This run uses the ASAP7 PDK with modified .lib files. The gates' delay, capacitance and power values were changed, so the results differ from those of the original ASAP7. The other PDK files (.lef, .gds, wire RC) are unchanged.

===== src/rtl/cad_ca1_pkg.sv =====
// Shared constants and FSM state type for the bit-plane accumulator slice.
package cad_ca1_pkg;

    localparam int N_WORDS  = 64;
    localparam int WORD_W   = 25;
    localparam int SUM_W    = WORD_W + $clog2(N_WORDS);
    localparam int PIPE_LAT = 2;

    typedef enum logic [2:0] {
        IDLE,
        REQ,
        WAIT,
        ACC,
        DONE
    } state_t;

endpackage


===== src/rtl/popcount64.sv =====
// Combinational population count of one bit-plane (one bit per stored word).
module popcount64 #(
    parameter  int N_WORDS = 64,
    localparam int CNT_W   = $clog2(N_WORDS + 1)
) (
    input  logic [N_WORDS-1:0] bits,
    output logic [CNT_W-1:0]   count
);

    always_comb begin
        count = '0;
        for (int i = 0; i < N_WORDS; i++) begin
            count = count + CNT_W'(bits[i]);
        end
    end

endmodule


===== src/rtl/bitplane_accumulator.sv =====
// Sums N_WORDS unsigned words by requesting one bit-plane at a time, MSB first,
// and folding each plane's popcount into a shift-and-add accumulator.
module bitplane_accumulator #(
    parameter  int N_WORDS  = cad_ca1_pkg::N_WORDS,
    parameter  int WORD_W   = cad_ca1_pkg::WORD_W,
    parameter  int PIPE_LAT = cad_ca1_pkg::PIPE_LAT,
    localparam int SUM_W    = WORD_W + $clog2(N_WORDS)
) (
    input  logic               clk,
    input  logic               rst,
    input  logic               start,
    output logic               read_data,
    output logic [4:0]         num,
    input  logic [N_WORDS-1:0] pipe,
    output logic               busy,
    output logic               done,
    output logic [SUM_W-1:0]   sum
);

    import cad_ca1_pkg::state_t;
    import cad_ca1_pkg::IDLE;
    import cad_ca1_pkg::REQ;
    import cad_ca1_pkg::WAIT;
    import cad_ca1_pkg::ACC;
    import cad_ca1_pkg::DONE;

    localparam int K_W    = 5;
    localparam int WAIT_W = 3;
    localparam int CNT_W  = $clog2(N_WORDS + 1);

    state_t              state;
    state_t              state_n;
    logic [K_W-1:0]      k;
    logic [WAIT_W-1:0]   wait_cnt;
    logic [SUM_W-1:0]    acc;
    logic [SUM_W-1:0]    acc_n;
    logic [CNT_W-1:0]    pop_cnt;
    logic                last_plane;

    popcount64 #(.N_WORDS(N_WORDS)) u_popcount (
        .bits  (pipe),
        .count (pop_cnt)
    );

    // Planes arrive MSB first, so doubling before adding gives each plane its weight.
    assign acc_n      = (acc << 1) + SUM_W'(pop_cnt);
    assign last_plane = (k == K_W'(WORD_W - 1));
    assign num        = k;
    assign busy       = (state != IDLE);

    always_comb begin
        state_n = state;
        case (state)
            IDLE:    if (start) state_n = REQ;
            REQ:     state_n = WAIT;
            WAIT:    if (wait_cnt == WAIT_W'(PIPE_LAT - 1)) state_n = ACC;
            ACC:     state_n = last_plane ? DONE : REQ;
            DONE:    state_n = IDLE;
            default: state_n = IDLE;
        endcase
    end

    // Strobes are registered from the next state so they line up with REQ and DONE.
    always_ff @(posedge clk) begin
        if (rst) begin
            state     <= IDLE;
            k         <= '0;
            wait_cnt  <= '0;
            acc       <= '0;
            sum       <= '0;
            read_data <= 1'b0;
            done      <= 1'b0;
        end else begin
            state     <= state_n;
            read_data <= (state_n == REQ);
            done      <= (state_n == DONE);
            case (state)
                IDLE: begin
                    if (start) begin
                        acc <= '0;
                        k   <= '0;
                    end
                end
                REQ:  wait_cnt <= '0;
                WAIT: wait_cnt <= wait_cnt + WAIT_W'(1);
                ACC: begin
                    acc <= acc_n;
                    if (last_plane) begin
                        sum <= acc_n;
                    end else begin
                        k <= k + K_W'(1);
                    end
                end
                default: ;
            endcase
        end
    end

endmodule


===== config.mk =====
export PLATFORM = asap7
export DESIGN_NAME = bitplane_accumulator
export DESIGN_NICKNAME = d
export VERILOG_FILES = /design/src/rtl/cad_ca1_pkg.sv /design/src/rtl/popcount64.sv /design/src/rtl/bitplane_accumulator.sv
export SDC_FILE = /design/constraint.sdc
export NUM_CORES = 1
export LEC_CHECK = 0
export BC_NLDM_LIB_FILES = /design/modified/asap7sc7p5t_AO_RVT_FF_nldm_211120.lib /design/modified/asap7sc7p5t_INVBUF_RVT_FF_nldm_220122.lib /design/modified/asap7sc7p5t_OA_RVT_FF_nldm_211120.lib /design/modified/asap7sc7p5t_SIMPLE_RVT_FF_nldm_211120.lib /design/modified/asap7sc7p5t_SEQ_RVT_FF_nldm_220123.lib
export BUFFER_PORTS_ARGS = -buffer_cell BUFx2_ASAP7_75t_R
export CAP_MARGIN = 20
export CORE_AREA = 0.8 0.8 15.1 15.3
export CORNER = BC
export DETAILED_ROUTE_END_ITERATION = 10
export DIE_AREA = 0 0 15.9 16.1
export GPL_TIMING_DRIVEN = 0
export MAX_ROUTING_LAYER = M5
export PLACE_DENSITY = 0.75
export RECOVER_POWER = 100
export SYNTH_ARGS = -nofsm -noshare
export SYNTH_HDL_FRONTEND = slang
export SYNTH_HIERARCHICAL = 1
export SYNTH_MINIMUM_KEEP_SIZE = 0
export SYNTH_SLANG_ARGS = --single-unit

===== constraint.sdc =====
# times in ps, capacitances in fF
create_clock -name clk -period 1615 [get_ports clk]
set_clock_uncertainty 10 [all_clocks]
set_input_delay 323 -clock clk [delete_from_list [all_inputs] [get_ports clk]]
set_output_delay 323 -clock clk [all_outputs]
set_load 5 [all_outputs]

===== asap7_excerpts/config.mk =====
# Excerpt of asap7/config.mk
# The design's config.mk overrides what is set with ?=.
export DONT_USE_CELLS          = *x1p*_ASAP7* *xp*_ASAP7*
export DONT_USE_CELLS          += SDF* ICG*
export IO_PLACER_H             ?= M4
export IO_PLACER_V             ?= M5
export PLACE_DENSITY ?= 0.60
export MIN_ROUTING_LAYER       ?= M2
export MIN_CLK_ROUTING_LAYER   ?= M4
export MAX_ROUTING_LAYER       ?= M7

===== asap7_excerpts/tech.lef =====
# Excerpt of asap7/lef/asap7_tech_1x_201209.lef
LAYER M1
  TYPE ROUTING ;
  DIRECTION VERTICAL ;
  PITCH 0.036 ;
  WIDTH 0.018 ;
END M1
LAYER M2
  TYPE ROUTING ;
  DIRECTION HORIZONTAL ;
  WIDTH 0.018 ;
  PITCH 0.045 0.036 ;
END M2
LAYER M3
  TYPE ROUTING ;
  DIRECTION VERTICAL ;
  PITCH 0.036 ;
  WIDTH 0.018 ;
END M3
LAYER M4
  TYPE ROUTING ;
  DIRECTION HORIZONTAL ;
  PITCH 0.048 ;
  WIDTH 0.024 ;
END M4
LAYER M5
  TYPE ROUTING ;
  DIRECTION VERTICAL ;
  PITCH 0.048 ;
  WIDTH 0.024 ;
END M5
LAYER M6
  TYPE ROUTING ;
  DIRECTION HORIZONTAL ;
  PITCH 0.064 ;
  WIDTH 0.032 ;
END M6
LAYER M7
  TYPE ROUTING ;
  DIRECTION VERTICAL ;
  PITCH 0.064 ;
  WIDTH 0.032 ;
  TYPE ROUTING ;
  DIRECTION VERTICAL ;
END M7
# Excerpt of asap7/lef/asap7sc7p5t_28_R_1x_220121a.lef
SITE asap7sc7p5t
  CLASS CORE ;
  SIZE 0.054 BY 0.270 ;
END asap7sc7p5t

===== asap7_excerpts/setRC.tcl =====
# Excerpt of asap7/setRC.tcl
# Resistance in kohm and capacitance in fF, per um of wire. Final timing uses extracted values instead.
set_layer_rc -layer M2 -resistance 4.62311E-02 -capacitance 1.84542E-01
set_layer_rc -layer M3 -resistance 3.63251E-02 -capacitance 1.53955E-01
set_layer_rc -layer M4 -resistance 2.03083E-02 -capacitance 1.89434E-01
set_layer_rc -layer M5 -resistance 1.93005E-02 -capacitance 1.71593E-01
set_layer_rc -layer M6 -resistance 1.18619E-02 -capacitance 1.76146E-01
set_layer_rc -layer M7 -resistance 1.25311E-02 -capacitance 1.47030E-01
set_wire_rc -signal -resistance 3.23151E-02 -capacitance 1.73323E-01
set_wire_rc -clock -resistance 5.13971E-02 -capacitance 1.44549E-01

===== asap7_excerpts/modified/cells.lib =====
/* modified .lib (not the original values) */
/* An excerpt, not the whole library; the values are the modified ones that the flow read. It holds,
   for a selection of cell families, the type with the most instances after synthesis. It also
   covers part of the worst setup path after synthesis. Some of that path's arcs have their delay
   table, with only the index points near the path's slews and loads. Of an arc's conditions, only
   those that set its delay on the path are kept. Further tables are examples, with their first few
   index points only. All files have the units and conditions of the first. Other cells, attributes
   and tables are omitted. */
/* /design/modified/asap7sc7p5t_AO_RVT_FF_nldm_211120.lib (modified) */
library (asap7sc7p5t_AO_RVT_FF_nldm_211120) {
  delay_model : table_lookup;
  capacitive_load_unit (1,ff);
  leakage_power_unit : "1pW";
  time_unit : "1ps";
  voltage_unit : "1V";
  input_threshold_pct_fall : 50;
  input_threshold_pct_rise : 50;
  nom_voltage : 0.77;
  output_threshold_pct_fall : 50;
  output_threshold_pct_rise : 50;
  slew_lower_threshold_pct_fall : 10;
  slew_lower_threshold_pct_rise : 10;
  slew_upper_threshold_pct_fall : 90;
  slew_upper_threshold_pct_rise : 90;
  lu_table_template (delay_template_7x7_x1) {
    variable_1 : input_net_transition;
    variable_2 : total_output_net_capacitance;
  }
  cell (AO21x1_ASAP7_75t_R) {
    area : 0.08748;
    leakage_power () {
      value : 84.4756;
    }
    pin (Y) {
      direction : output;
      function : "(A1 * A2) + (B)";
      max_capacitance : 46.08;
      timing () {
        related_pin : "A1";
        timing_sense : positive_unate;
        timing_type : combinational;
        cell_rise (delay_template_7x7_x1) {
          index_1 ("5, 10");
          index_2 ("0.72, 1.44, 2.88");
          values ( \
            "15.1358, 17.928, 22.9293", \
            "16.2135, 19.0103, 24.0049" \
          );
        }
      }
    }
    pin (A1) {
      direction : input;
      capacitance : 0.632408;
      rise_capacitance : 0.632408;
      fall_capacitance : 0.623829;
    }
    pin (A2) {
      direction : input;
      capacitance : 0.646856;
      rise_capacitance : 0.646856;
      fall_capacitance : 0.646681;
    }
    pin (B) {
      direction : input;
      capacitance : 0.647152;
      rise_capacitance : 0.639354;
      fall_capacitance : 0.647152;
    }
  }
}
/* /design/modified/asap7sc7p5t_INVBUF_RVT_FF_nldm_220122.lib (modified) */
library (asap7sc7p5t_INVBUF_RVT_FF_nldm_211120) {
  lu_table_template (delay_template_7x7_x1) {
    variable_1 : input_net_transition;
    variable_2 : total_output_net_capacitance;
  }
  power_lut_template (power_template_7x7_x1) {
    variable_1 : input_transition_time;
    variable_2 : total_output_net_capacitance;
  }
  cell (BUFx2_ASAP7_75t_R) {
    area : 0.0729;
    leakage_power () {
      value : 52.1872;
    }
    pin (Y) {
      direction : output;
      function : "A";
      max_capacitance : 92.16;
      timing () {
        related_pin : "A";
        timing_sense : positive_unate;
        timing_type : combinational;
        cell_rise (delay_template_7x7_x1) {
          index_1 ("5, 10, 20");
          index_2 ("1.44, 2.88");
          values ( \
            "23.6127, 27.8683", \
            "26.45, 30.6947", \
            "31.4782, 35.6964" \
          );
        }
      }
    }
    pin (A) {
      direction : input;
      capacitance : 0.559731;
      rise_capacitance : 0.559731;
      fall_capacitance : 0.559405;
    }
  }
  cell (INVx1_ASAP7_75t_R) {
    area : 0.04374;
    leakage_power () {
      value : 35.5517;
    }
    pin (Y) {
      direction : output;
      function : "!A";
      max_capacitance : 46.08;
      timing () {
        related_pin : "A";
        timing_sense : negative_unate;
        timing_type : combinational;
        cell_fall (delay_template_7x7_x1) {
          index_1 ("5, 10, 20, 40, 80");
          index_2 ("0.72, 1.44, 2.88, 5.76");
          values ( \
            "6.61792, 8.99409, 13.7184, 23.1229", \
            "8.33371, 11.1908, 16.0313, 25.3442", \
            "10.4924, 14.3259, 20.246, 29.9614", \
            "13.1849, 18.3535, 26.359, 38.4224", \
            "16.3646, 23.3002, 33.8696, 50.2339" \
          );
        }
      }
      internal_power () {
        related_pin : "A";
        rise_power (power_template_7x7_x1) {
          index_1 ("5, 10");
          index_2 ("0.72, 1.44, 2.88");
          values ( \
            "0.126452, 0.130234, 0.133337", \
            "0.121752, 0.124028, 0.126332" \
          );
        }
      }
    }
    pin (A) {
      direction : input;
      capacitance : 0.772599;
      rise_capacitance : 0.772556;
      fall_capacitance : 0.772599;
    }
  }
}
/* /design/modified/asap7sc7p5t_OA_RVT_FF_nldm_211120.lib (modified) */
library (asap7sc7p5t_OA_RVT_FF_nldm_211120) {
  lu_table_template (delay_template_7x7_x1) {
    variable_1 : input_net_transition;
    variable_2 : total_output_net_capacitance;
  }
  cell (OA211x2_ASAP7_75t_R) {
    area : 0.11664;
    leakage_power () {
      value : 62.6259;
    }
    pin (Y) {
      direction : output;
      function : "(A1 * B * C) + (A2 * B * C)";
      max_capacitance : 92.16;
      timing () {
        related_pin : "B";
        timing_sense : positive_unate;
        timing_type : combinational;
        when : "(A1 * A2 * C)";
        cell_fall (delay_template_7x7_x1) {
          index_1 ("20, 40");
          index_2 ("1.44, 2.88, 5.76");
          values ( \
            "46.3318, 50.7377, 57.7534", \
            "56.9807, 61.3372, 68.3445" \
          );
        }
      }
    }
    pin (A1) {
      direction : input;
      capacitance : 0.681869;
      rise_capacitance : 0.676165;
      fall_capacitance : 0.681869;
    }
    pin (A2) {
      direction : input;
      capacitance : 0.718728;
      rise_capacitance : 0.718284;
      fall_capacitance : 0.718728;
    }
    pin (B) {
      direction : input;
      capacitance : 0.550641;
      rise_capacitance : 0.550641;
      fall_capacitance : 0.542167;
    }
    pin (C) {
      direction : input;
      capacitance : 0.563549;
      rise_capacitance : 0.563549;
      fall_capacitance : 0.553319;
    }
  }
}
/* /design/modified/asap7sc7p5t_SIMPLE_RVT_FF_nldm_211120.lib (modified) */
library (asap7sc7p5t_SIMPLE_RVT_FF_nldm_250407) {
  lu_table_template (delay_template_7x7) {
    variable_1 : input_net_transition;
    variable_2 : total_output_net_capacitance;
  }
  power_lut_template (power_template_7x7) {
    variable_1 : input_transition_time;
    variable_2 : total_output_net_capacitance;
  }
  cell (AND3x1_ASAP7_75t_R) {
    area : 0.08748;
    cell_leakage_power : 32.886;
    leakage_power () {
      value : 32.886;
    }
    pin (Y) {
      direction : output;
      function : "(A * B * C)";
      max_capacitance : 46.08;
    }
    pin (A) {
      direction : input;
      capacitance : 0.646789;
      rise_capacitance : 0.645898;
      fall_capacitance : 0.646789;
    }
    pin (B) {
      direction : input;
      capacitance : 0.606323;
      rise_capacitance : 0.606323;
      fall_capacitance : 0.595263;
    }
    pin (C) {
      direction : input;
      capacitance : 0.638963;
      rise_capacitance : 0.638963;
      fall_capacitance : 0.627143;
    }
  }
  cell (AND4x1_ASAP7_75t_R) {
    area : 0.10206;
    pin (Y) {
      direction : output;
      function : "(A * B * C * D)";
      max_capacitance : 46.08;
      timing () {
        related_pin : "B";
        timing_sense : positive_unate;
        timing_type : combinational;
        cell_fall (delay_template_7x7) {
          index_1 ("5, 10, 20, 40");
          index_2 ("1.44, 2.88, 5.76");
          values ( \
            "13.3016, 16.9086, 23.848", \
            "15.0285, 18.6491, 25.5962", \
            "17.885, 21.5428, 28.5053", \
            "21.7396, 25.4687, 32.5012" \
          );
        }
      }
    }
    pin (A) {
      direction : input;
      capacitance : 0.651014;
      rise_capacitance : 0.649824;
      fall_capacitance : 0.651014;
    }
    pin (B) {
      direction : input;
      capacitance : 0.60772;
      rise_capacitance : 0.60772;
      fall_capacitance : 0.597283;
    }
    pin (C) {
      direction : input;
      capacitance : 0.60599;
      rise_capacitance : 0.60599;
      fall_capacitance : 0.594626;
    }
    pin (D) {
      direction : input;
      capacitance : 0.623755;
      rise_capacitance : 0.623755;
      fall_capacitance : 0.61167;
    }
  }
  cell (FAx1_ASAP7_75t_R) {
    area : 0.20412;
    cell_leakage_power : 110.527;
    leakage_power () {
      value : 110.527;
    }
    pin (CON) {
      direction : output;
      function : "(!A * !B) + (!A * !CI) + (!B * !CI)";
      max_capacitance : 46.08;
      internal_power () {
        related_pin : "CI";
        rise_power (power_template_7x7) {
          index_1 ("5, 10, 20");
          index_2 ("0.72, 1.44, 2.88");
          values ( \
            "0.648365, 0.652831, 0.65612", \
            "0.638824, 0.645826, 0.651874", \
            "0.623811, 0.634024, 0.643931" \
          );
        }
      }
    }
    pin (SN) {
      direction : output;
      function : "(A * B * !CI) + (A * !B * CI) + (!A * B * CI) + (!A * !B * !CI)";
      max_capacitance : 46.08;
      timing () {
        related_pin : "CON";
        timing_sense : negative_unate;
        timing_type : combinational_fall;
        when : "(A * B * !CI)";
        cell_fall (delay_template_7x7) {
          index_1 ("20, 40, 80");
          index_2 ("0.72, 1.44");
          values ( \
            "12.2042, 15.516", \
            "15.3496, 19.7961", \
            "19.1122, 25.0122" \
          );
        }
      }
    }
    pin (A) {
      direction : input;
      capacitance : 1.90025;
      rise_capacitance : 1.90025;
      fall_capacitance : 1.8985;
    }
    pin (B) {
      direction : input;
      capacitance : 2.08504;
      rise_capacitance : 2.082;
      fall_capacitance : 2.08504;
    }
    pin (CI) {
      direction : input;
      capacitance : 1.5357;
      rise_capacitance : 1.53361;
      fall_capacitance : 1.5357;
    }
  }
  cell (NAND2x1_ASAP7_75t_R) {
    area : 0.08748;
    cell_leakage_power : 67.181;
    leakage_power () {
      value : 67.181;
    }
    pin (Y) {
      direction : output;
      function : "(!A) + (!B)";
      max_capacitance : 46.08;
    }
    pin (A) {
      direction : input;
      capacitance : 1.38109;
      rise_capacitance : 1.38109;
      fall_capacitance : 1.338;
    }
    pin (B) {
      direction : input;
      capacitance : 1.3831;
      rise_capacitance : 1.38104;
      fall_capacitance : 1.3831;
    }
  }
  cell (NAND3x1_ASAP7_75t_R) {
    area : 0.16038;
    pin (Y) {
      direction : output;
      function : "(!A) + (!B) + (!C)";
      max_capacitance : 46.08;
      timing () {
        related_pin : "C";
        timing_sense : negative_unate;
        timing_type : combinational;
        cell_rise (delay_template_7x7) {
          index_1 ("20, 40");
          index_2 ("0.72, 1.44, 2.88");
          values ( \
            "18.5824, 21.0393, 25.7262", \
            "24.9381, 28.0578, 33.5983" \
          );
        }
      }
    }
    pin (A) {
      direction : input;
      capacitance : 1.81847;
      rise_capacitance : 1.81283;
      fall_capacitance : 1.81847;
    }
    pin (B) {
      direction : input;
      capacitance : 1.76891;
      rise_capacitance : 1.76891;
      fall_capacitance : 1.71146;
    }
    pin (C) {
      direction : input;
      capacitance : 1.70676;
      rise_capacitance : 1.70676;
      fall_capacitance : 1.64315;
    }
  }
  cell (NOR2x1_ASAP7_75t_R) {
    area : 0.08748;
    cell_leakage_power : 45.4142;
    leakage_power () {
      value : 45.4142;
    }
    pin (Y) {
      direction : output;
      function : "(!A * !B)";
      max_capacitance : 46.08;
      timing () {
        related_pin : "A";
        timing_sense : negative_unate;
        timing_type : combinational;
        cell_rise (delay_template_7x7) {
          index_1 ("5, 10, 20");
          index_2 ("0.72, 1.44");
          values ( \
            "8.3746, 10.7062", \
            "9.87886, 12.2849", \
            "11.8168, 14.6855" \
          );
        }
      }
    }
    pin (A) {
      direction : input;
      capacitance : 1.42717;
      rise_capacitance : 1.3791;
      fall_capacitance : 1.42717;
    }
    pin (B) {
      direction : input;
      capacitance : 1.44649;
      rise_capacitance : 1.44649;
      fall_capacitance : 1.44392;
    }
  }
  cell (OR3x1_ASAP7_75t_R) {
    area : 0.08748;
    cell_leakage_power : 72.8067;
    leakage_power () {
      value : 72.8067;
    }
    pin (Y) {
      direction : output;
      function : "(A) + (B) + (C)";
      max_capacitance : 46.08;
    }
    pin (A) {
      direction : input;
      capacitance : 0.895562;
      rise_capacitance : 0.895562;
      fall_capacitance : 0.89388;
    }
    pin (B) {
      direction : input;
      capacitance : 0.840066;
      rise_capacitance : 0.824;
      fall_capacitance : 0.840066;
    }
    pin (C) {
      direction : input;
      capacitance : 0.885387;
      rise_capacitance : 0.867433;
      fall_capacitance : 0.885387;
    }
  }
  cell (OR5x2_ASAP7_75t_R) {
    area : 0.13122;
    pin (Y) {
      direction : output;
      function : "(A) + (B) + (C) + (D) + (E)";
      max_capacitance : 92.16;
      timing () {
        related_pin : "D";
        timing_sense : positive_unate;
        timing_type : combinational;
        cell_fall (delay_template_7x7) {
          index_1 ("20, 40, 80");
          index_2 ("2.88, 5.76, 11.52");
          values ( \
            "74.2242, 83.7856, 99.22", \
            "79.1034, 88.6623, 104.104", \
            "86.599, 96.382, 112.006" \
          );
        }
      }
    }
    pin (A) {
      direction : input;
      capacitance : 0.77715;
      rise_capacitance : 0.77715;
      fall_capacitance : 0.775094;
    }
    pin (B) {
      direction : input;
      capacitance : 0.715884;
      rise_capacitance : 0.700311;
      fall_capacitance : 0.715884;
    }
    pin (C) {
      direction : input;
      capacitance : 0.713159;
      rise_capacitance : 0.69664;
      fall_capacitance : 0.713159;
    }
    pin (D) {
      direction : input;
      capacitance : 0.712989;
      rise_capacitance : 0.695444;
      fall_capacitance : 0.712989;
    }
    pin (E) {
      direction : input;
      capacitance : 0.770492;
      rise_capacitance : 0.751938;
      fall_capacitance : 0.770492;
    }
  }
  cell (XNOR2x2_ASAP7_75t_R) {
    area : 0.16038;
    cell_leakage_power : 125.036;
    leakage_power () {
      value : 125.036;
    }
    pin (Y) {
      direction : output;
      function : "(A * B) + (!A * !B)";
      max_capacitance : 92.16;
    }
    pin (A) {
      direction : input;
      capacitance : 1.10388;
      rise_capacitance : 1.09735;
      fall_capacitance : 1.10388;
    }
    pin (B) {
      direction : input;
      capacitance : 1.03463;
      rise_capacitance : 1.03463;
      fall_capacitance : 0.936581;
    }
  }
  cell (XOR2x1_ASAP7_75t_R) {
    area : 0.17496;
    pin (Y) {
      direction : output;
      function : "(A * !B) + (!A * B)";
      max_capacitance : 46.08;
      timing () {
        related_pin : "B";
        timing_sense : non_unate;
        timing_type : combinational;
        cell_rise (delay_template_7x7) {
          index_1 ("10, 20");
          index_2 ("1.44, 2.88, 5.76");
          values ( \
            "10.9045, 15.0156, 22.9044", \
            "12.7786, 17.2746, 25.252" \
          );
        }
      }
    }
    pin (A) {
      direction : input;
      capacitance : 1.73446;
      rise_capacitance : 1.73446;
      fall_capacitance : 1.72145;
    }
    pin (B) {
      direction : input;
      capacitance : 1.73086;
      rise_capacitance : 1.73086;
      fall_capacitance : 1.66823;
    }
  }
}
/* /design/modified/asap7sc7p5t_SEQ_RVT_FF_nldm_220123.lib (modified) */
library (asap7sc7p5t_SEQ_RVT_FF_nldm_220123) {
  lu_table_template (delay_template_7x7) {
    variable_1 : input_net_transition;
    variable_2 : total_output_net_capacitance;
  }
  power_lut_template (passive_power_template_7x1) {
    variable_1 : input_transition_time;
  }
  cell (DFFHQNx1_ASAP7_75t_R) {
    area : 0.2916;
    leakage_power () {
      value : 108.503;
    }
    pin (QN) {
      direction : output;
      function : "IQN";
      max_capacitance : 46.08;
      timing () {
        related_pin : "CLK";
        timing_sense : non_unate;
        timing_type : rising_edge;
        cell_rise (delay_template_7x7) {
          index_1 ("5, 10, 20");
          index_2 ("0.72, 1.44, 2.88");
          values ( \
            "37.4679, 41.1657, 47.2115", \
            "39.2139, 42.8674, 48.9201", \
            "42.0598, 45.7598, 51.8045" \
          );
        }
      }
    }
    pin (CLK) {
      direction : input;
      capacitance : 0.50635;
      rise_capacitance : 0.501926;
      fall_capacitance : 0.50635;
      internal_power () {
        when : "(!D * !QN)";
        fall_power (passive_power_template_7x1) {
          index_1 ("5, 10");
          values ( \
            "0.569352, 0.564756" \
          );
        }
      }
    }
    pin (D) {
      direction : input;
      capacitance : 0.602709;
      rise_capacitance : 0.602709;
      fall_capacitance : 0.600678;
    }
    ff (IQN,IQNN) {
      clocked_on : "CLK";
      next_state : "!D";
    }
  }
}

(results with the modified .lib)
# After elaboration in Yosys (flattened, before gate mapping)
# Cells that the tools add are included.
[op_classes]
addsub = 66
multipliers = 0
n_div = 0
magnitude_cmp = 0
eq_ne = 9
n_shift = 0
muxes = 10
bitwise_logic = 0
reduce_logical = 7
[ops]
columns = ["op", "n"]
rows = [
  ["adder 7 x 1 -> 7 bit", 62],
  ["case mux 30 bit (2 select lines)", 1],
  ["adder 31 x 7 -> 31 bit", 1],
  ["2-to-1 mux 30 bit", 1],
  ["case mux 3 bit (4 select lines)", 1],
  ["2-to-1 mux 5 bit", 2],
  ["case mux 5 bit (2 select lines)", 1],
  ["equality test 3 x 1 -> 1 bit (second input constant)", 3],
  ["2-to-1 mux 3 bit", 3],
  ["equality test 3 x 2 -> 1 bit (second input constant)", 2],
  ["case mux 3 bit (2 select lines)", 1],
  ["adder 5 x 1 -> 5 bit (second input constant)", 1],
  ["equality test 5 bit (second input constant)", 1],
  ["inequality test 2 bit (second input constant)", 2],
  ["AND reduction 2 bit", 2],
  ["nonzero test 2 bit", 2],
  ["adder 3 x 1 -> 3 bit (second input constant)", 1],
  ["equality test 3 bit (second input constant)", 1],
  ["zero test 3 bit", 1],
  ["AND reduction 3 bit", 1],
  ["nonzero test 3 bit", 1],
  ["adder 1 x 1 -> 2 bit", 1],
]
[totals]
register_bits = 74
latch_bits = 0
ramBits = 0
rom_bits = 0
input_bits = 67
output_inout_bits = 39
wordCells = 99
mem_count = 0

# Longest topological paths before layout
[logic_depth]
depth_word = 65
depth_mapped = 29

# By module
# Netlist, hierarchy kept.
[by_module_without_submodules]
columns = ["mod", "n_inst", "cells_each", "area_each_um2"]
rows = [
  ["bitplane_accumulator", 1, 572, 67.564],
  ["popcount64", 1, 209, 22.074],
]

# Least setup slack after synthesis
# Ideal clock, no wire load.
[synth_timing]
kind = "in2reg"
startpoint = "input pipe[9]"
endpoint = "register sum[19]"
setup_ps = 13.8
arrival_ps = 1296.9
required_ps = 1591.2
path_slack_ps = 294.3
path_stages = 28
path_buffers = 0
path_cell_list = "INVx1 -> FAx1 -> INVx1 -> FAx1 -> INVx1 -> FAx1 -> INVx1 -> FAx1 -> INVx1 -> FAx1 -> INVx1 -> FAx1 -> INVx1 -> FAx1 -> FAx1 -> FAx1 -> INVx1 -> MAJx2 -> MAJx2 -> OR3x1 -> AND4x1 -> XOR2x1 -> INVx1 -> OA211x2 -> OR5x2 -> OR3x2 -> OR4x1 -> NAND3x1"
[synth_via]
elab_chain_len = 56
[synth_lines]
columns = ["item", "line_no", "source"]
rows = [
  ["start, declared", "bitplane_accumulator.sv:14", "input logic [N_WORDS-1:0] pipe,"],
  ["adder 7 x 1 -> 7 bit (55 in a row)", "popcount64.sv:13", "count = count + CNT_W'(bits[i]);"],
  ["named net pop_cnt[5]", "bitplane_accumulator.sv:37", "logic [CNT_W-1:0] pop_cnt;"],
  ["adder 31 x 7 -> 31 bit", "bitplane_accumulator.sv:46", "assign acc_n = (acc << 1) + SUM_W'(pop_cnt);"],
  ["end signal, assigned", "bitplane_accumulator.sv:89", "sum <= acc_n;"],
  ["end, declared", "bitplane_accumulator.sv:17", "output logic [SUM_W-1:0] sum"],
]
# The timed path passes the listed nets, and every way through them passes these cells.
# A chain may end at the register's enable or synchronous reset.

# Worst setup path in the final report
# Ends and elaborated chain as after synthesis.

# Cells and area after synthesis, for the excerpt's cell types
[synth_cell_usage]
columns = ["lib_cell", "n", "total_area_um2"]
rows = [
  ["INVx1", 182, 7.961],
  ["DFFHQNx1", 73, 21.287],
  ["FAx1", 53, 10.818],
  ["OR3x1", 53, 4.636],
  ["NOR2x1", 48, 4.199],
  ["AND3x1", 46, 4.024],
  ["OA211x2", 45, 5.249],
  ["BUFx2", 45, 3.280],
  ["XNOR2x2", 19, 3.047],
  ["AO21x1", 19, 1.662],
  ["NAND2x1", 15, 1.312],
  ["NAND3x1", 3, 0.481],
  ["AND4x1", 3, 0.306],
  ["XOR2x1", 1, 0.175],
  ["OR5x2", 1, 0.131],
  ["other types (31)", 175, 21.068],
  ["total", 781, 89.638],
]

# Cell delays on the worst setup path before layout
# Ideal clock, no wire load.
[synth_path_start]
kind = "in2reg"
input_arrival_ps = 323.0
[synth_arcs]
columns = ["lib_cell", "arc", "edges", "in_slew_ps", "output_load_fF", "arc_delay_ps", "t_out_ps"]
rows = [
  ["INVx1", "A to Y", "rise to fall", 0.0, 2.09, 8.9, 331.9],
  ["FAx1", "B to CON", "fall to rise", 15.3, 4.43, 41.4, 373.3],
  ["FAx1", "CON to SN", "rise to fall", 72.4, 0.77, 18.8, 392.1],
  ["INVx1", "A to Y", "fall to rise", 27.3, 1.53, 18.7, 410.8],
  ["FAx1", "CI to CON", "rise to fall", 22.8, 1.54, 21.8, 432.6],
  ["FAx1", "CON to SN", "fall to rise", 29.8, 0.77, 16.6, 449.2],
  ["INVx1", "A to Y", "rise to fall", 31.2, 2.09, 19.7, 469.0],
  ["FAx1", "B to CON", "fall to rise", 24.4, 1.90, 29.9, 498.8],
  ["FAx1", "CON to SN", "rise to fall", 47.3, 0.77, 16.4, 515.2],
  ["INVx1", "A to Y", "fall to rise", 30.0, 2.08, 22.3, 537.5],
  ["FAx1", "B to CON", "rise to fall", 27.8, 1.90, 26.1, 563.6],
  ["FAx1", "CON to SN", "fall to rise", 33.9, 0.77, 17.5, 581.1],
  ["(+12 left out)", "-", "-", "-", "-", "-", "-"],
  ["INVx1", "A to Y", "rise to fall", 51.6, 1.00, 16.3, 879.7],
  ["MAJx2", "C to Y", "fall to fall", 21.3, 1.00, 25.3, 904.9],
  ["MAJx2", "C to Y", "fall to fall", 9.5, 3.64, 27.0, 932.0],
  ["OR3x1", "B to Y", "fall to fall", 16.9, 0.60, 35.7, 967.6],
  ["AND4x1", "B to Y", "fall to fall", 13.7, 3.11, 20.3, 987.9],
  ["XOR2x1", "B to Y", "fall to rise", 18.1, 1.81, 13.5, 1001.5],
  ["INVx1", "A to Y", "rise to fall", 19.4, 2.91, 20.1, 1021.6],
  ["OA211x2", "B to Y", "fall to fall", 25.6, 3.04, 54.1, 1075.7],
  ["OR5x2", "D to Y", "fall to fall", 23.7, 3.76, 78.1, 1153.7],
  ["OR3x2", "C to Y", "fall to fall", 34.3, 7.47, 65.5, 1219.2],
  ["OR4x1", "C to Y", "fall to fall", 42.4, 1.64, 57.7, 1277.0],
  ["NAND3x1", "C to Y", "fall to rise", 25.5, 0.60, 19.9, 1296.9],
]
[synth_capture]
arrival_ps = 1296.9
required_ps = 1591.2
path_slack_ps = 294.3

(results with the modified .lib)
==> results by group <==
Placement
  – Number of cells in the design after placement: approximately 990
  – Number of input and output port buffers inserted: 104
  – Detailed placer's ending HPWL: 1570 um
  – Routability-driven placement congestion ratio: just over 0.6

Yosys
  – Arithmetic-cell share of the synthesized area counting full adders, half adders and majority gates: 0.1295
  – Number of distinct library cells after synthesis: 46
  – Largest family of logic cells by synthesized area: simple AND/OR/NAND/NOR gates
  – Mapped cell area: ~90 um^2
  – Number of warning messages in the yosys log: 33
  – Simple logic cell fraction of the synthesized area: 0.2737
  – Most instantiated flip-flop cell in the synthesis netlist: DFFHQNx1
  – Fraction of synthesized cell area in xor and xnor cells: 0.05937
  – Share of the synthesized area in compound gates (AO/OA/AOI/OAI): 0.1573
  – Number of instances in the synthesized netlist: 781
  – Fraction of registers with async set or reset after synthesis: 0
  – Register bit total from synthesis: between 70 and 80
  – Sequential-to-total area share from yosys stat: 0.2375
  – Post-synthesis average cell area: roughly 0.11 um^2
  – Synthesized net count: between 900 and 1,000

Global routing
  – First-pass GRT wire length: roughly 3100 um
  – Total overflow reported by the global router: 0
  – Aggregate global-route resource usage: 0.1245
  – Largest net degree at the start of global routing: 12
  – Number of global-route vias before repair: 6,647

Route
  – Via/cell ratio: between 7 and 8
  – Number of remaining DRC errors: 0
  – Average wire per standard cell: ~2.0 um
  – Post-detailed-route count of antenna-violating nets: 0
  – Vias: roughly 7,200
  – Sum of routed wire length over all layers: roughly 2000 um
  – Initial detailed-routing violation count: around 250
  – DR pass1 iterations: 4

Clock network
  – Clock-pin slew reported for the worst setup and hold paths after clock tree synthesis: between 30 and 40 ps
  – Post CTS Setup Buffer Count: 0
  – Number of levels in the clock H-tree: 3
  – Number of gates resized after cts: 0
  – TritonCTS clock tree: done
  – Hold-fix buffers at CTS: 0
  – Inserted Clock Buffers: 9
  – Maximum count of clock buffers along a single path: 2
  – Count of clock tree sinks: 73
  – Clk Latency, worst-skew pair: roughly 94 ps
  – Clock root buffer: BUFx4

Setup path
  – Critical path endpoint category: flop
  – CP Max Fanout: 7
  – Data required, critical path: about 1700 ps
  – Origin of the critical flop-to-flop path: acc[12]$_SDFFE_PP0P_
  – Minimum setup slack among reg-to-reg paths: 1164 ps
  – Startpoint class of the critical path: input port
  – Data arrival time of the critical path: 1389 ps
  – Terminus of the critical flop-to-flop path: sum[19]$_SDFFE_PP0P_
  – Class of the most critical setup path: input port to flop
  – Biggest cell delay along the critical path: 80 ps
  – Cell type of the slowest stage on the worst timing path: OR5x2
  – Worst Reg2Reg Path Length in Cells: 8

Worst hold path
  – Min-delay src: sum[15]$_SDFFE_PP0P_
  – Hold path depth: 2
  – Hold WC Path Type: flop to flop
  – Endpoint of the worst hold path: sum[15]$_SDFFE_PP0P_

Timing
  – Hold WS: between 50 and 60 ps
  – RSZ-0062 raised after global routing: no
  – Final Max Slew Viols: 0
  – Period Utilization, post-route: 0.8177
  – Transition time of the tightest slew-check pin: about 110 ps
  – Sum Neg Setup Slack: 0 ps
  – Headroom to the max-slew limit: 0.6650
  – Minimum clock period: about 1300 ps
  – Final setup violating endpoints: 0
  – Peak Freq: between 0.7 and 0.8 GHz
  – Fin. Hold Viols: 0

Final layout
  – Number of diodes: 0
  – Multi-input logic area: ~56 um^2
  – Area grow syn2layout: 13.47%
  – Non-filler instance count after layout: around 1,000
  – Fin nets: around 1,000
  – Share of post-route cells with drive strength above 1: 0.3489
  – Fill cells: 1,080
  – Register area: 21.29 um^2

Status
  – Outcome: finished, final reports clean

Die
  – Die span in y: between 15 and 20 um
  – Total die area: 256.0 um^2
  – Starting utilization of the core area: 0.4394
  – Chip width: between 15 and 20 um
  – Floorplan row count: between 50 and 60
  – Placeable core region: 204.0 um^2
  – Boundary pin count: about 110

Flow run
  – Number of max-capacitance violations reported: 0
[registers in the layout (all words and copies together) (netlist names)]
register / count
acc: 30
wait_cnt: 3
sum: 31
state: 2
done: 1
num: 5
read_data: 1
[area by class of cell]
class | count | share of cell area
multi-input combinational | 467 | 0.5462
timing repair buffer | 104 | 0.07454
clock inverter | 3 | 0.001864
sequential | 73 | 0.2093
buffer | 58 | 0.04673
inverter | 183 | 0.07899
clock buffer | 12 | 0.01204
tap | 106 | 0.03039
[worst max-delay path, delay by kind of cell]
family          cells  cell delay [ps]
fa+ha+maj          11              486
buf+inv            10              196
compound gates      1               57
simple gates        6              306
xor+xnor            1               14
[placed cells by master (no fill, tap or decap), types with 4 or more instances in the layout]
master and instances:
INVx1 182, AO32x1 5, AND2x2 24, AOI21x1 6, OR5x1 12, DFFHQNx1 73
OR3x1 54, OR2x2 7, NOR2x1 48, OA211x2 45, BUFx3 6, OA21x2 10
AO21x1 19, BUFx2 150, XNOR2x2 19, OR4x1 14, NAND2x1 15, AO221x1 11
XOR2x2 12, AND5x1 26, FAx1 53, BUFx4 10, MAJx2 6, AND3x1 46
OAI21x1 4, BUFx6f 5
[synthesized netlist by cell type (2+ instances only)]
cell type | instances | area [um^2]
INVx1 | 182 | 7.961
DFFHQNx1 | 73 | 21.29
FAx1 | 53 | 10.82
OR3x1 | 53 | 4.636
NOR2x1 | 48 | 4.199
AND3x1 | 46 | 4.024
BUFx2 | 45 | 3.281
OA211x2 | 45 | 5.249
AND5x1 | 26 | 3.033
AND2x2 | 24 | 2.100
AO21x1 | 19 | 1.662
XNOR2x2 | 19 | 3.047
NAND2x1 | 15 | 1.312
OR4x1 | 14 | 1.429
OR5x1 | 12 | 1.400
XOR2x2 | 12 | 1.925
AO221x1 | 11 | 1.604
OA21x2 | 10 | 1.021
OR2x2 | 7 | 0.6124
AOI21x1 | 6 | 0.6998
BUFx3 | 6 | 0.5249
MAJx2 | 6 | 0.7873
AO32x1 | 5 | 0.5832
BUFx6f | 5 | 0.7290
OAI21x1 | 4 | 0.4666
AND4x1 | 3 | 0.3062
AO211x2 | 3 | 0.6998
AO22x1 | 3 | 0.3937
NAND3x1 | 3 | 0.4811
AOI22x1 | 2 | 0.2916
NOR3x1 | 2 | 0.3208
OA222x2 | 2 | 0.3499
OA22x2 | 2 | 0.2916
OAI22x1 | 2 | 0.2916
OR3x2 | 2 | 0.2041
[how the worst max path moves through the flow]
stage / from / endpoint / slack [ps] / cells after the start
floorplan: pipe[9] / sum[19]$_SDFFE_PP0P_ / 294 / 28
global placement: pipe[9] / acc[28]$_SDFFE_PP0P_ / 220 / 30
CTS: pipe[9] / sum[19]$_SDFFE_PP0P_ / 305 / 29
global route: pipe[9] / sum[19]$_SDFFE_PP0P_ / 243 / 29
detailed placement: pipe[9] / acc[28]$_SDFFE_PP0P_ / 215 / 30
finish: pipe[9] / sum[19]$_SDFFE_PP0P_ / 294 / 29
[metrics by stage]
stage	instance area (um^2)	util	worst slack, ps
CTS	101.7	0.4986	305.5
global placement	100.3	0.4917	219.8
detailed placement	100.3	0.4917	215.1
floorplan	89.64	-	294.3
global route	101.7	0.4986	243.3
finish	101.7	0.4986	294.4
[routing by layer]
layer / global-route usage / wire (um)
M5: 0.02395 / 65
M3: 0.1930 / 967
M7: - / 0
M4: 0.02466 / 248
M2: 0.2241 / 722
M6: - / 0
[cells by family after synthesis]
| group | Yosys count |
|---|---|
| AOI/OAI and AO/OA | 117 |
| xor gates and xnor gates | 33 |
| adders and majority gates | 59 |
| buffers and inverters | 241 |
| DFF | 73 |
| and+or+nand+nor | 258 |
Power is not shown: default switching activity piles up to over one toggle a cycle in this logic, so the estimate is an artifact.
